===== config.mk =====
export PLATFORM = ihp-sg13g2
export DESIGN_NAME = varint_stream_enc
export DESIGN_NICKNAME = d
export VERILOG_FILES = /design/src/rtl/varint_pkg.sv /design/src/rtl/varint_zigzag.sv /design/src/rtl/varint_stream_enc.sv
export SDC_FILE = /design/constraint.sdc
export NUM_CORES = 1
export LEC_CHECK = 0
export BUFFER_PORTS_ARGS = -buffer_cell sg13g2_buf_1
export CAP_MARGIN = 20
export CORE_MARGIN = 30
export CORE_UTILIZATION = 58
export CTS_CLUSTER_SIZE = 5
export DETAILED_ROUTE_END_ITERATION = 10
export GPL_ROUTABILITY_DRIVEN = 0
export MAX_ROUTING_LAYER = Metal4
export PLACE_DENSITY = 0.93
export SYNTH_ARGS = -nofsm -noshare
export SYNTH_HDL_FRONTEND = slang
export SYNTH_SLANG_ARGS = --single-unit

===== constraint.sdc =====
create_clock -name clk -period 1.81 [get_ports clk]
set_input_delay 0.181 -clock clk [delete_from_list [all_inputs] [get_ports clk]]
set_output_delay 0.181 -clock clk [all_outputs]
set_load 0.1 [all_outputs]

===== src/rtl/varint_pkg.sv =====
// Shared definitions for the varint serializer/deserializer family:
// encoded-length helper, 64-bit ZigZag reference and the encoded byte layout.
package varint_pkg;

  function automatic int varint_max_bytes(input int w);
    return (w + 6) / 7;
  endfunction

  function automatic logic [63:0] zigzag64(input logic [63:0] v);
    return (v << 1) ^ {64{v[63]}};
  endfunction

  typedef struct packed {
    logic       cont;
    logic [6:0] payload;
  } varint_byte_t;

endpackage


===== src/rtl/varint_zigzag.sv =====
// Combinational ZigZag transform (sint mapping), shared by encoder and decoder.
module varint_zigzag #(
  parameter int DATA_W = 64
) (
  input  logic [DATA_W-1:0] data,
  output logic [DATA_W-1:0] zz
);

  // Arithmetic sign smeared across the word folds negatives onto odd codes.
  assign zz = (data << 1) ^ {DATA_W{data[DATA_W-1]}};

endmodule


===== src/rtl/varint_stream_enc.sv =====
// Streaming protobuf base-128 varint encoder: one integer in per handshake,
// one encoded byte out per cycle, optional ZigZag pre-transform.
module varint_stream_enc
  import varint_pkg::*;
#(
  parameter int DATA_W    = 64,
  parameter int MAX_BYTES = varint_max_bytes(DATA_W)
) (
  input  logic                         clk,
  input  logic                         rst,
  input  logic                         in_valid,
  output logic                         in_ready,
  input  logic [DATA_W-1:0]            in_data,
  input  logic                         in_zigzag,
  output logic                         out_valid,
  input  logic                         out_ready,
  output logic [7:0]                   out_byte,
  output logic                         out_last,
  output logic [$clog2(MAX_BYTES)-1:0] out_idx
);

  localparam int IDX_W = $clog2(MAX_BYTES);

  localparam logic [0:0] IDLE = 1'b0;
  localparam logic [0:0] EMIT = 1'b1;

  logic [0:0]        state;
  logic [DATA_W-1:0] val;
  logic [DATA_W-1:0] zz_data;
  logic              more;
  logic              accept;
  logic              consume;
  varint_byte_t      cur;

  varint_zigzag #(
    .DATA_W(DATA_W)
  ) u_zigzag (
    .data(in_data),
    .zz  (zz_data)
  );

  assign more    = |val[DATA_W-1:7];
  assign consume = out_valid && out_ready;
  assign accept  = in_valid && in_ready;

  always_comb begin
    cur.cont    = more;
    cur.payload = val[6:0];
  end

  // Outputs are forced quiet outside EMIT so the idle bus reads as all-zero.
  assign out_valid = (state == EMIT);
  assign out_byte  = out_valid ? cur : 8'h00;
  assign out_last  = out_valid && !more;

  // Ready can come from the final-byte consume so varints stream with no bubble.
  assign in_ready = !rst && ((state == IDLE) || (consume && out_last));

  always_ff @(posedge clk or posedge rst) begin
    if (rst) begin
      state   <= IDLE;
      val     <= '0;
      out_idx <= '0;
    end else if (accept) begin
      state   <= EMIT;
      val     <= in_zigzag ? zz_data : in_data;
      out_idx <= '0;
    end else if (consume) begin
      if (more) begin
        val     <= val >> 7;
        out_idx <= out_idx + IDX_W'(1);
      end else begin
        state <= IDLE;
      end
    end
  end

endmodule


## After elaboration in Yosys (flattened, before gate mapping)

Index checks and enable logic that the tools add are counted.

| word-level totals | value |
|---|---|
| bits of input ports | 69 |
| word-level logic and storage cells | 31 |
| register bits | 69 |
| output and inout bits | 15 |

| cells by class | value |
|---|---|
| eq/ne operators | 1 |
| reduce and logical (&&, ||, !) cells | 13 |
| bitwise operators | 2 |
| $add $sub $neg | 1 |
| muxes and demuxes | 11 |

Operator list:

| cell | number |
|---|---|
| two-way mux 64 bit | 4 |
| bitwise XOR 64 bit | 1 |
| OR reduction 57 bit | 1 |
| two-way mux 4 bit | 3 |
| two-way mux 8 bit | 1 |
| logical AND 1 bit | 5 |
| adder 4 x 1 -> 4 bit (second input constant) | 1 |
| AND reduction 2 bit | 2 |
| nonzero test 2 bit | 2 |
| two-way mux 1 bit | 3 |
| zero test 1 bit | 2 |
| inequality test 2 x 1 -> 1 bit (second input constant) | 1 |
| logical OR 1 bit | 1 |
| inverter 1 bit | 1 |

## Depth between registers and ports, before layout

Gate-level depths: netlist (run 1).

| logic depth | value |
|---|---|
| word-level depth | 9 |
| gate-level depth with buffers | 8 |
| gate-level depth less buffers | 5 |

## Modules after synthesis

From an unflattened synthesis (run 1), not the netlist that was laid out.

| second synthesis, totals | value |
|---|---|
| cell total of the unflattened synthesis | 629 |
| area, all modules | 9,676.2 um^2 |

By module, submodules not included:

| module | times used | seq. area each (um^2) | cells an instance | area an instance (um^2) |
|---|---|---|---|---|
| varint_stream_enc | 1 | 3,380.2 | 558 | 8,437.0 |
| varint_zigzag | 1 | 0.0 | 71 | 1,239.2 |

## Worst setup path before layout (run 1)

Ideal clock, no wire load.

| timing path | value |
|---|---|
| path type | register to output |
| start | register val[29] |
| end | output in_ready |
| path buffers | 2 |
| arrival time | 1,582 ps |
| cell stages (with the launch flop) | 8 |
| required time | 1,629 ps |
| path slack | 47 ps |
| cell sequence | dfrbpq_1 > nor4_1 > and4_2 > and4_1 > buf_2 > buf_2 > a21oi_1 > nor2_1 |

| on the way | value |
|---|---|
| cells in the longest elaborated chain, start to end | 6 |

Ends and longest elaborated chain:

| item | line | RTL |
|---|---|---|
| start: declaration | varint_stream_enc.sv:28 | `logic [DATA_W-1:0] val;` |
| start signal: assignment | varint_stream_enc.sv:66 | `val <= in_zigzag ? zz_data : in_data;` |
| start signal: assignment | varint_stream_enc.sv:70 | `val <= val >> 7;` |
| OR reduction 57 bit | varint_stream_enc.sv:42 | `assign more = \|val[DATA_W-1:7];` |
| zero test 1 bit | varint_stream_enc.sv:54 | `assign out_last = out_valid && !more;` |
| logical AND 1 bit | varint_stream_enc.sv:54 |  |
| logical AND 1 bit | varint_stream_enc.sv:57 | `assign in_ready = !rst && ((state == IDLE) \|\| (consume && out_last));` |
| logical OR 1 bit | varint_stream_enc.sv:57 |  |
| logical AND 1 bit | varint_stream_enc.sv:57 |  |
| end: declaration | varint_stream_enc.sv:12 | `output logic in_ready,` |

Every way passes these cells.

## Final worst setup path (run 1)

| timing path | value |
|---|---|
| start | register val[13] |
| end | output out_last |

| on the way | value |
|---|---|
| cells in the longest elaborated chain, start to end | 3 |

Ends and longest elaborated chain:

| item | line | RTL |
|---|---|---|
| OR reduction 57 bit | varint_stream_enc.sv:42 |  |
| zero test 1 bit | varint_stream_enc.sv:54 |  |
| logical AND 1 bit | varint_stream_enc.sv:54 |  |
| end: declaration | varint_stream_enc.sv:18 | `output logic out_last,` |

Every way passes these cells.

==> results_tabular.tex, run 1 <==
\begin{tabular}{lr}
\hline
Metric & Value \\
\hline
\multicolumn{2}{l}{\textbf{Outcome}} \\
Status & finished with violations \\
Violations in the final reports & max-fanout violations \\
\multicolumn{2}{l}{\textbf{Flow run}} \\
Max-cap viol count & 0 \\
\multicolumn{2}{l}{\textbf{Synth}} \\
Most used flip-flop cell after synthesis & sg13g2\_dfrbpq\_1 \\
Synthesized instance count & 628 \\
Synthesized netlist net count & 697 \\
Post-synthesis sequential area ratio & 37.97\% \\
Count of yosys warnings during synthesis & 1 \\
Library cell with the highest instance count after synthesis & sg13g2\_o21ai\_1 \\
Seq cells post-synth & 69 \\
Top cell type by total area after synthesis & sg13g2\_dfrbpq\_1 \\
Syn Std Cell Area & 8905 um2 \\
Synth top area share & 37.97\% \\
Leading cell types by count after synthesis & sg13g2\_o21ai\_1, sg13g2\_dfrbpq\_1, sg13g2\_xnor2\_1, sg13g2\_nor2\_1, sg13g2\_nor3\_1 \\
Ranking of synthesized cells by area & sg13g2\_dfrbpq\_1, sg13g2\_o21ai\_1, sg13g2\_xnor2\_1, sg13g2\_nor3\_1, sg13g2\_a22oi\_1 \\
Synthesized area per cell & 14.18 um2 \\
Yosys cell types & 31 \\
\multicolumn{2}{l}{\textbf{Timing}} \\
Post-route minimum period & 1.757 ns \\
Worst hold margin & 0.1093 ns \\
Achievable frequency & 0.5692 GHz \\
Pins over their fanout limit & 1 \\
Clock Skew & 0.003211 ns \\
Number of setup violations in the final report & 0 \\
Portion of the clock cycle consumed by the worst path in the final layout & 97.06\% \\
Number of hold violations in the final report & 0 \\
Relative slew slack & 80.94\% \\
Transition time of the tightest slew-check pin & 0.4779 ns \\
Minimum setup slack in the final design & 0.05314 ns \\
Final Max Slew Viols & 0 \\
\multicolumn{2}{l}{\textbf{CTS}} \\
Number of buffers inserted during clock tree synthesis & 17 \\
H-tree level count & 4 \\
Number of hold buffers added after cts & 0 \\
Clk slew on worst S/H paths & 0.03 ns \\
Clock Sinks & 69 \\
Clock tree from TritonCTS & built \\
Cell at the root of the clock tree & sg13g2\_buf\_4 \\
Clk Latency, worst-skew pair & 0.34 ns \\
Buffer depth of the longest clock path & 2 \\
\multicolumn{2}{l}{\textbf{Pwr}} \\
Leak & 0.3521 uW \\
Total power after layout & 4370 uW \\
Power per Cell Area & 422.5 nW/um2 \\
Worst IR drop on VDD & 8.509 mV \\
\multicolumn{2}{l}{\textbf{Worst setup path}} \\
Required time of the critical path & 1.63 ns \\
CP startpoint kind & register \\
Worst Setup End Kind & output port \\
Worst Reg-to-Reg Cells & 9 \\
Flop-to-flop setup slack & 0.10 ns \\
Reg-to-reg critical path endpoint & val[17] \\
Endpoint of the most critical setup path & out\_last \\
Start point of the critical path & val[13] \\
Arrival time reported for the critical path endpoint & 1.58 ns \\
Critical path class & register to output port \\
Highest net fanout along the worst path & 5 \\
Startpoint of the lowest-slack register-to-register path & val[13] \\
\multicolumn{2}{l}{\textbf{Final layout}} \\
Post-route non-filler standard cell count & 781 \\
Number of nets in the layout & 841 \\
Share of post-route cells with drive strength above 1 & 6.018\% \\
Fill cells & 712 \\
Area growth from synthesis to layout & 16.16\% \\
Antenna cell count & 0 \\
FF+latch area & 3380 um2 \\
Multi-input combinational cell area & 4948 um2 \\
\multicolumn{2}{l}{\textbf{Placement}} \\
Sum of net half-perimeters after detailed placement & 17570 um \\
Count of input and output buffers & 83 \\
Placed cell count & 748 \\
Post-placement worst setup slack & 0.2338 ns \\
\multicolumn{2}{l}{\textbf{Floorplan}} \\
\# rows & 32 \\
Floorplan die height & 183.9 um \\
Area of the placeable core & 14920 um2 \\
Starting density of the core & 59.68\% \\
Die Area & 33820 um2 \\
Die Span X & 183.9 um \\
Number of well-tap cells placed & 0 \\
Number of top-level pins & 84 \\
\multicolumn{2}{l}{\textbf{Global route}} \\
Antenna violations before repair & 0 \\
Global-route usage over all layers & 12.04\% \\
Global-route wire length before repair & 34090 um \\
Via count of the first global-routing pass & 5229 \\
Total congestion overflow after global routing & 0 \\
Largest net degree at the start of global routing & 17 \\
\multicolumn{2}{l}{\textbf{Route}} \\
Residual DRC & 0 \\
Number of violations reported at the end of detailed-routing iteration 0 & 427 \\
Total number of vias & 5369 \\
Routed wire length per instance & 28.30 um \\
Post-Route WL & 22100 um \\
TritonRoute pass-1 iters & 5 \\
Detailed-route vias per instance & 6.875 \\
Antenna viol nets, final & 0 \\
\multicolumn{2}{l}{\textbf{Worst hold path}} \\
Hold crit path type & input port to register \\
\hline
\end{tabular}
[metal layers]
metal	vias up	track usage (%)	routed length, um
Metal1	2613	-	-
Metal2	2455	22.26	10870
Metal3	301	12.85	9252
Metal4	0	0.7762	1986
Metal5	-	-	0
[cells in the final DEF, fill, tap and decap left out, drive strengths merged]
master  netlist  layout
a21oi        55      55
inv           5      16
nand3b        2       2
nor2         60      60
nor3         61      61
a21o          5       5
or2           1       1
nand3         2       2
and4          5       5
nand2        13      13
or3           1       1
mux2          3       3
and2         10      10
a221oi       12      12
xor2          1       1
dfrbpq       69      69
nand4         3       3
buf          72     214
nand2b        1       1
xnor2        62      62
a22oi        50      50
or4           2       2
o21ai       113     113
nor4         12      12
nor2b         8       8
[per-stage QoR]
step                      instance area, um2  setup TNS [ns]  utilization [%]
after global placement                  9771               0            65.48
after CTS                              10250               0            68.70
after detailed placement                9778               0            65.53
after global routing                   10340        -0.06107            69.32
after floorplan                         8905               0                -
final                                  10340               0            69.32
[critical path: stages, from the launching register on]
cell and delay, ns:
sg13g2_dfrbpq_1 0.22, sg13g2_nor4_2 0.20, sg13g2_and4_1 0.22, sg13g2_buf_1 0.11, sg13g2_nand4_1 0.14, sg13g2_buf_2 0.13
sg13g2_nor2_2 0.09, sg13g2_buf_8 0.13
[registers in the layout, summed over array words and instances (netlist names)]
name	flops
out_valid	1
out_idx	4
val	64
[worst min path at each step]
stage / from / endpoint / slack (ns) / cells past startpoint
3_5_place_dp: val[59] / val[59] / 0.31 / 2
4_1_cts: in_data[1] / val[1] / 0.10 / 3
5_1_grt: in_data[1] / val[1] / 0.1 / 3
6_report: in_data[1] / val[1] / 0.11 / 3
2_1_floorplan: val[59] / val[59] / 0.28 / 2
3_3_place_gp: val[59] / val[59] / 0.30 / 2
[power breakdown]
part | internal (uW) | switching, uW
Clock | 685 | 448
Combinational | 280 | 542
Sequential | 2290 | 128
Total | 3250 | 1120
[kinds of logic after synthesis]
family,after synthesis,synth area share [%]
AOI/OAI and AO/OA,235,25.88
xor gates and xnor gates,63,10.27
buffers and inverters,77,6.990
DFF,69,37.97
muxes,3,0.6114
and+or+nand+nor,181,18.28
[timing repair]
action / 4_1_cts / 5_1_grt
setup buffers: 0 / 5
pin swaps: 0 / 5
setup endpoints to repair: 3 / 2
resized for setup: 4 / 8
endpoints found under the hold margin: 0 / 0
[cell type report]
| type | instances | share of cell area (%) |
|---|---|---|
| Clock inverter | 11 | 0.5788 |
| Multi-Input combinational cell | 482 | 47.83 |
| Timing Repair Buffer | 197 | 14.86 |
| Sequential cell | 69 | 32.68 |
| Inverter | 5 | 0.2631 |
| Clock buffer | 17 | 3.789 |
(Power assumes the default switching activity.)
==> inputs of run 2 (changes only) <==
Settings changed: ABC_AREA from default to 1, CORE_UTILIZATION 58 to 59, PLACE_DENSITY 0.93 to 0.94.
==> run 2 against run 1 <==
The run still ends with max-fanout violations unresolved. Sequential power grew 27%. Sequential share of layout area shrank 0.78 points. Global-route usage shrank 1.4 points. Critical path depth grew 4. Largest cell class unchanged.
==> results_tabular.tex, run 2 <==
\begin{tabular}{lr}
\hline
Metric & Value \\
\hline
\multicolumn{2}{l}{\textbf{Timing}} \\
Transition time of the tightest slew-check pin & 0.4425 ns (was 0.4779 ns) \\
Achievable frequency & 0.6029 GHz (was 0.5692 GHz) \\
Setup TNS & 0 ns (unchanged) \\
Worst hold margin & 0.1398 ns (was 0.1093 ns) \\
Portion of the clock cycle consumed by the worst path in the final layout & 91.64\% (was 97.06\%) \\
Number of hold violations in the final report & 0 (unchanged) \\
Number of setup violations in the final report & 0 (unchanged) \\
Clock Skew & 0.006782 ns (was 0.003211 ns) \\
Post-route minimum period & 1.659 ns (was 1.757 ns) \\
Final Max Slew Viols & 0 (unchanged) \\
Pins over their fanout limit & 1 (unchanged) \\
Unrepaired setup endpoints after global routing & false \\
Relative slew slack & 82.35\% (was 80.94\%) \\
\multicolumn{2}{l}{\textbf{Final layout}} \\
Core occupancy in the finished layout & 67.30\% (was 69.32\%) \\
Number of nets in the layout & 949 (was 841) \\
Antenna cell count & 0 (unchanged) \\
Share of post-route cells with drive strength above 1 & 5.399\% (was 6.018\%) \\
Area growth from synthesis to layout & 11.94\% (was 16.16\%) \\
Fill cells & 812 (was 712) \\
Most common cell after layout, fill and taps aside & sg13g2\_nand2\_1 (was sg13g2\_buf\_1) \\
Largest Register & val (unchanged) \\
Flip-flop count of the largest register after layout & 64 (unchanged) \\
Most frequent cells in the layout & sg13g2\_nand2\_1, sg13g2\_buf\_1, sg13g2\_nor2b\_1, sg13g2\_dfrbpq\_1, sg13g2\_nand3\_1 (was sg13g2\_buf\_1, sg13g2\_o21ai\_1, sg13g2\_dfrbpq\_1, sg13g2\_xnor2\_1, sg13g2\_nor3\_1) \\
\multicolumn{2}{l}{\textbf{Synth}} \\
Post-synthesis sequential area ratio & 35.70\% (was 37.97\%) \\
Top cell type by total area after synthesis & sg13g2\_dfrbpq\_1 (unchanged) \\
Count of yosys warnings during synthesis & 1 (unchanged) \\
Leading cell types by count after synthesis & sg13g2\_nand2\_1, sg13g2\_nor2b\_1, sg13g2\_dfrbpq\_1, sg13g2\_nand3\_1, sg13g2\_o21ai\_1 (was sg13g2\_o21ai\_1, sg13g2\_dfrbpq\_1, sg13g2\_xnor2\_1, sg13g2\_nor2\_1, sg13g2\_nor3\_1) \\
Syn Std Cell Area & 9468 um2 (was 8905 um2) \\
Synth top area share & 35.70\% (was 37.97\%) \\
Ranking of synthesized cells by area & sg13g2\_dfrbpq\_1, sg13g2\_nand2\_1, sg13g2\_nor2b\_1, sg13g2\_xnor2\_1, sg13g2\_nand3\_1 (was sg13g2\_dfrbpq\_1, sg13g2\_o21ai\_1, sg13g2\_xnor2\_1, sg13g2\_nor3\_1, sg13g2\_a22oi\_1) \\
Yosys cell types & 24 (was 31) \\
Library cell with the highest instance count after synthesis & sg13g2\_nand2\_1 (was sg13g2\_o21ai\_1) \\
Most used flip-flop cell after synthesis & sg13g2\_dfrbpq\_1 (unchanged) \\
Seq cells post-synth & 69 (unchanged) \\
Synthesized netlist net count & 803 (was 697) \\
Synthesized instance count & 734 (was 628) \\
Synthesized area per cell & 12.90 um2 (was 14.18 um2) \\
\multicolumn{2}{l}{\textbf{Route}} \\
Residual DRC & 0 (unchanged) \\
Detailed-route vias per instance & 5.679 (was 6.875) \\
Total number of vias & 5049 (was 5369) \\
Antenna viol nets, final & 0 (unchanged) \\
Metal3 WL & 8095 um (was 9252 um) \\
Routed wl Metal4 & 915 um (was 1986 um) \\
Number of violations reported at the end of detailed-routing iteration 0 & 314 (was 427) \\
Detailed-routing wirelength on Metal2 & 10490 um (was 10870 um) \\
TritonRoute pass-1 iters & 4 (was 5) \\
Routed wire length per instance & 21.94 um (was 28.30 um) \\
Post-Route WL & 19510 um (was 22100 um) \\
\multicolumn{2}{l}{\textbf{Pwr}} \\
Total power after layout & 5967 uW (was 4370 uW) \\
Worst IR drop on VDD & 20.16 mV (was 8.509 mV) \\
Power per Cell Area & 563.0 nW/um2 (was 422.5 nW/um2) \\
Leak & 0.3796 uW (was 0.3521 uW) \\
\multicolumn{2}{l}{\textbf{Global route}} \\
Antenna violations before repair & 0 (unchanged) \\
Largest net degree at the start of global routing & 17 (unchanged) \\
Via count of the first global-routing pass & 5030 (was 5229) \\
Global-route usage over all layers & 10.60\% (was 12.04\%) \\
Global-route wire length before repair & 30520 um (was 34090 um) \\
Total congestion overflow after global routing & 0 (unchanged) \\
\multicolumn{2}{l}{\textbf{Worst setup path}} \\
Highest net fanout along the worst path & 8 (was 5) \\
Critical path class & register to output port (unchanged) \\
CP startpoint kind & register (unchanged) \\
Worst Setup End Kind & output port (unchanged) \\
Required time of the critical path & 1.63 ns (about the same) \\
Arrival time reported for the critical path endpoint & 1.48 ns (was 1.58 ns) \\
\multicolumn{2}{l}{\textbf{Outcome}} \\
Violations in the final reports & max-fanout violations (unchanged) \\
Status & finished with violations (unchanged) \\
\multicolumn{2}{l}{\textbf{Floorplan}} \\
Area of the placeable core & 15750 um2 (was 14920 um2) \\
Die Area & 34850 um2 (was 33820 um2) \\
Starting density of the core & 60.12\% (was 59.68\%) \\
Die Span X & 186.7 um (was 183.9 um) \\
\# rows & 33 (was 32) \\
Floorplan die height & 186.7 um (was 183.9 um) \\
Number of top-level pins & 84 (unchanged) \\
Number of well-tap cells placed & 0 (unchanged) \\
\multicolumn{2}{l}{\textbf{CTS}} \\
H-tree level count & 4 (unchanged) \\
Number of hold buffers added after cts & 0 (unchanged) \\
Cell at the root of the clock tree & sg13g2\_buf\_4 (unchanged) \\
Resize count post-CTS & 2 (was 4) \\
Buffer depth of the longest clock path & 2 (unchanged) \\
Number of buffers inserted during clock tree synthesis & 17 (unchanged) \\
Clock Sinks & 69 (unchanged) \\
Clk slew on worst S/H paths & 0.03 ns (about the same) \\
Buffers inserted during post-CTS setup optimization & 0 (unchanged) \\
Clock tree from TritonCTS & built (unchanged) \\
Clk Latency, worst-skew pair & 0.34 ns (about the same) \\
\multicolumn{2}{l}{\textbf{Placement}} \\
Sum of net half-perimeters after detailed placement & 15320 um (was 17570 um) \\
Count of input and output buffers & 83 (unchanged) \\
\multicolumn{2}{l}{\textbf{Worst hold path}} \\
Hold crit path type & input port to register (unchanged) \\
\multicolumn{2}{l}{\textbf{Flow run}} \\
Max-cap viol count & 0 (unchanged) \\
\hline
\end{tabular}
run 2: cell count changes in the layout (fill, tap and decap cells not counted), moves of 17 or more:
cell,before,now
sg13g2_a21oi_1,54,15
sg13g2_a22oi_1,50,10
sg13g2_buf_1,179,159
sg13g2_inv_1,16,40
sg13g2_nand2_1,13,211
sg13g2_nand3_1,2,60
sg13g2_nor2_1,59,42
sg13g2_nor2b_1,8,107
sg13g2_nor3_1,60,0
sg13g2_o21ai_1,113,55
run 2: area by class of cell:
type	count	area, um2	share of cell area (%)
Clock buffer	17	391.9	3.698
Multi-Input combinational cell	583	5173	48.81
Sequential cell	69	3380	31.90
Inverter	31	186.9	1.763
Clock inverter	11	59.88	0.5650
Timing Repair Buffer	178	1406	13.27
run 2: cell families after synthesis:
group	after synthesis	synth area share, %
AO/OA/AOI/OAI	80	7.854
XOR/XNOR	53	8.126
buffers and inverters	82	9.698
flip-flops	69	35.70
AND/OR/NAND/NOR	450	38.62
run 2: power breakdown:
part | internal, uW | switching, uW
clock network | 685 | 444
logic | 642 | 1130
registers | 2810 | 255
total | 4130 | 1830
run 2: metrics by stage:
| stage | instance area, um2 | worst slack [ns] | instances |
|---|---|---|---|
| after detailed placement | 10140 | 0.2804 | 861 |
| after global routing | 10600 | 0.01666 | 889 |
| after global placement | 10140 | 0.3425 | 861 |
| after CTS | 10590 | 0.03224 | 889 |
| after floorplan | 9471 | 0.2168 | 734 |
| final | 10600 | 0.1513 | 889 |
run 2: metal layers:
| metal | vias up | track usage [%] | share of wire [%] |
|---|---|---|---|
| Metal5 | - | - | 0 |
| Metal4 | 0 | 0.2591 | 4.7 |
| Metal3 | 160 | 11.27 | 42 |
| Metal2 | 2214 | 20.08 | 54 |
| Metal1 | 2675 | - | - |
run 2: worst paths after layout:
kind | from | end | slack, ns | cells after the start
max in group asynchronous | rst | val[13] | 1.07 | 4
worst min register to register | out_idx[1] | out_idx[1] | 0.30 | 2
worst max register to register | val[16] | val[55] | 0.29 | 13
worst max-delay path | val[47] | in_ready | 0.15 | 11
worst min-delay path | in_data[60] | val[60] | 0.14 | 5
min in group asynchronous | rst | val[62] | 0.26 | 2
run 2: worst max-delay path, stage by stage (launching register included):
cell	delay, ns
sg13g2_dfrbpq_1	0.20
sg13g2_nor2_1	0.08
sg13g2_nand2_1	0.08
sg13g2_nor2_1	0.07
sg13g2_nand2_1	0.08
sg13g2_nor2_2	0.09
sg13g2_nand2_2	0.08
sg13g2_nand2_2	0.05
sg13g2_buf_2	0.12
sg13g2_inv_1	0.07
sg13g2_nor2b_2	0.05
sg13g2_buf_4	0.17
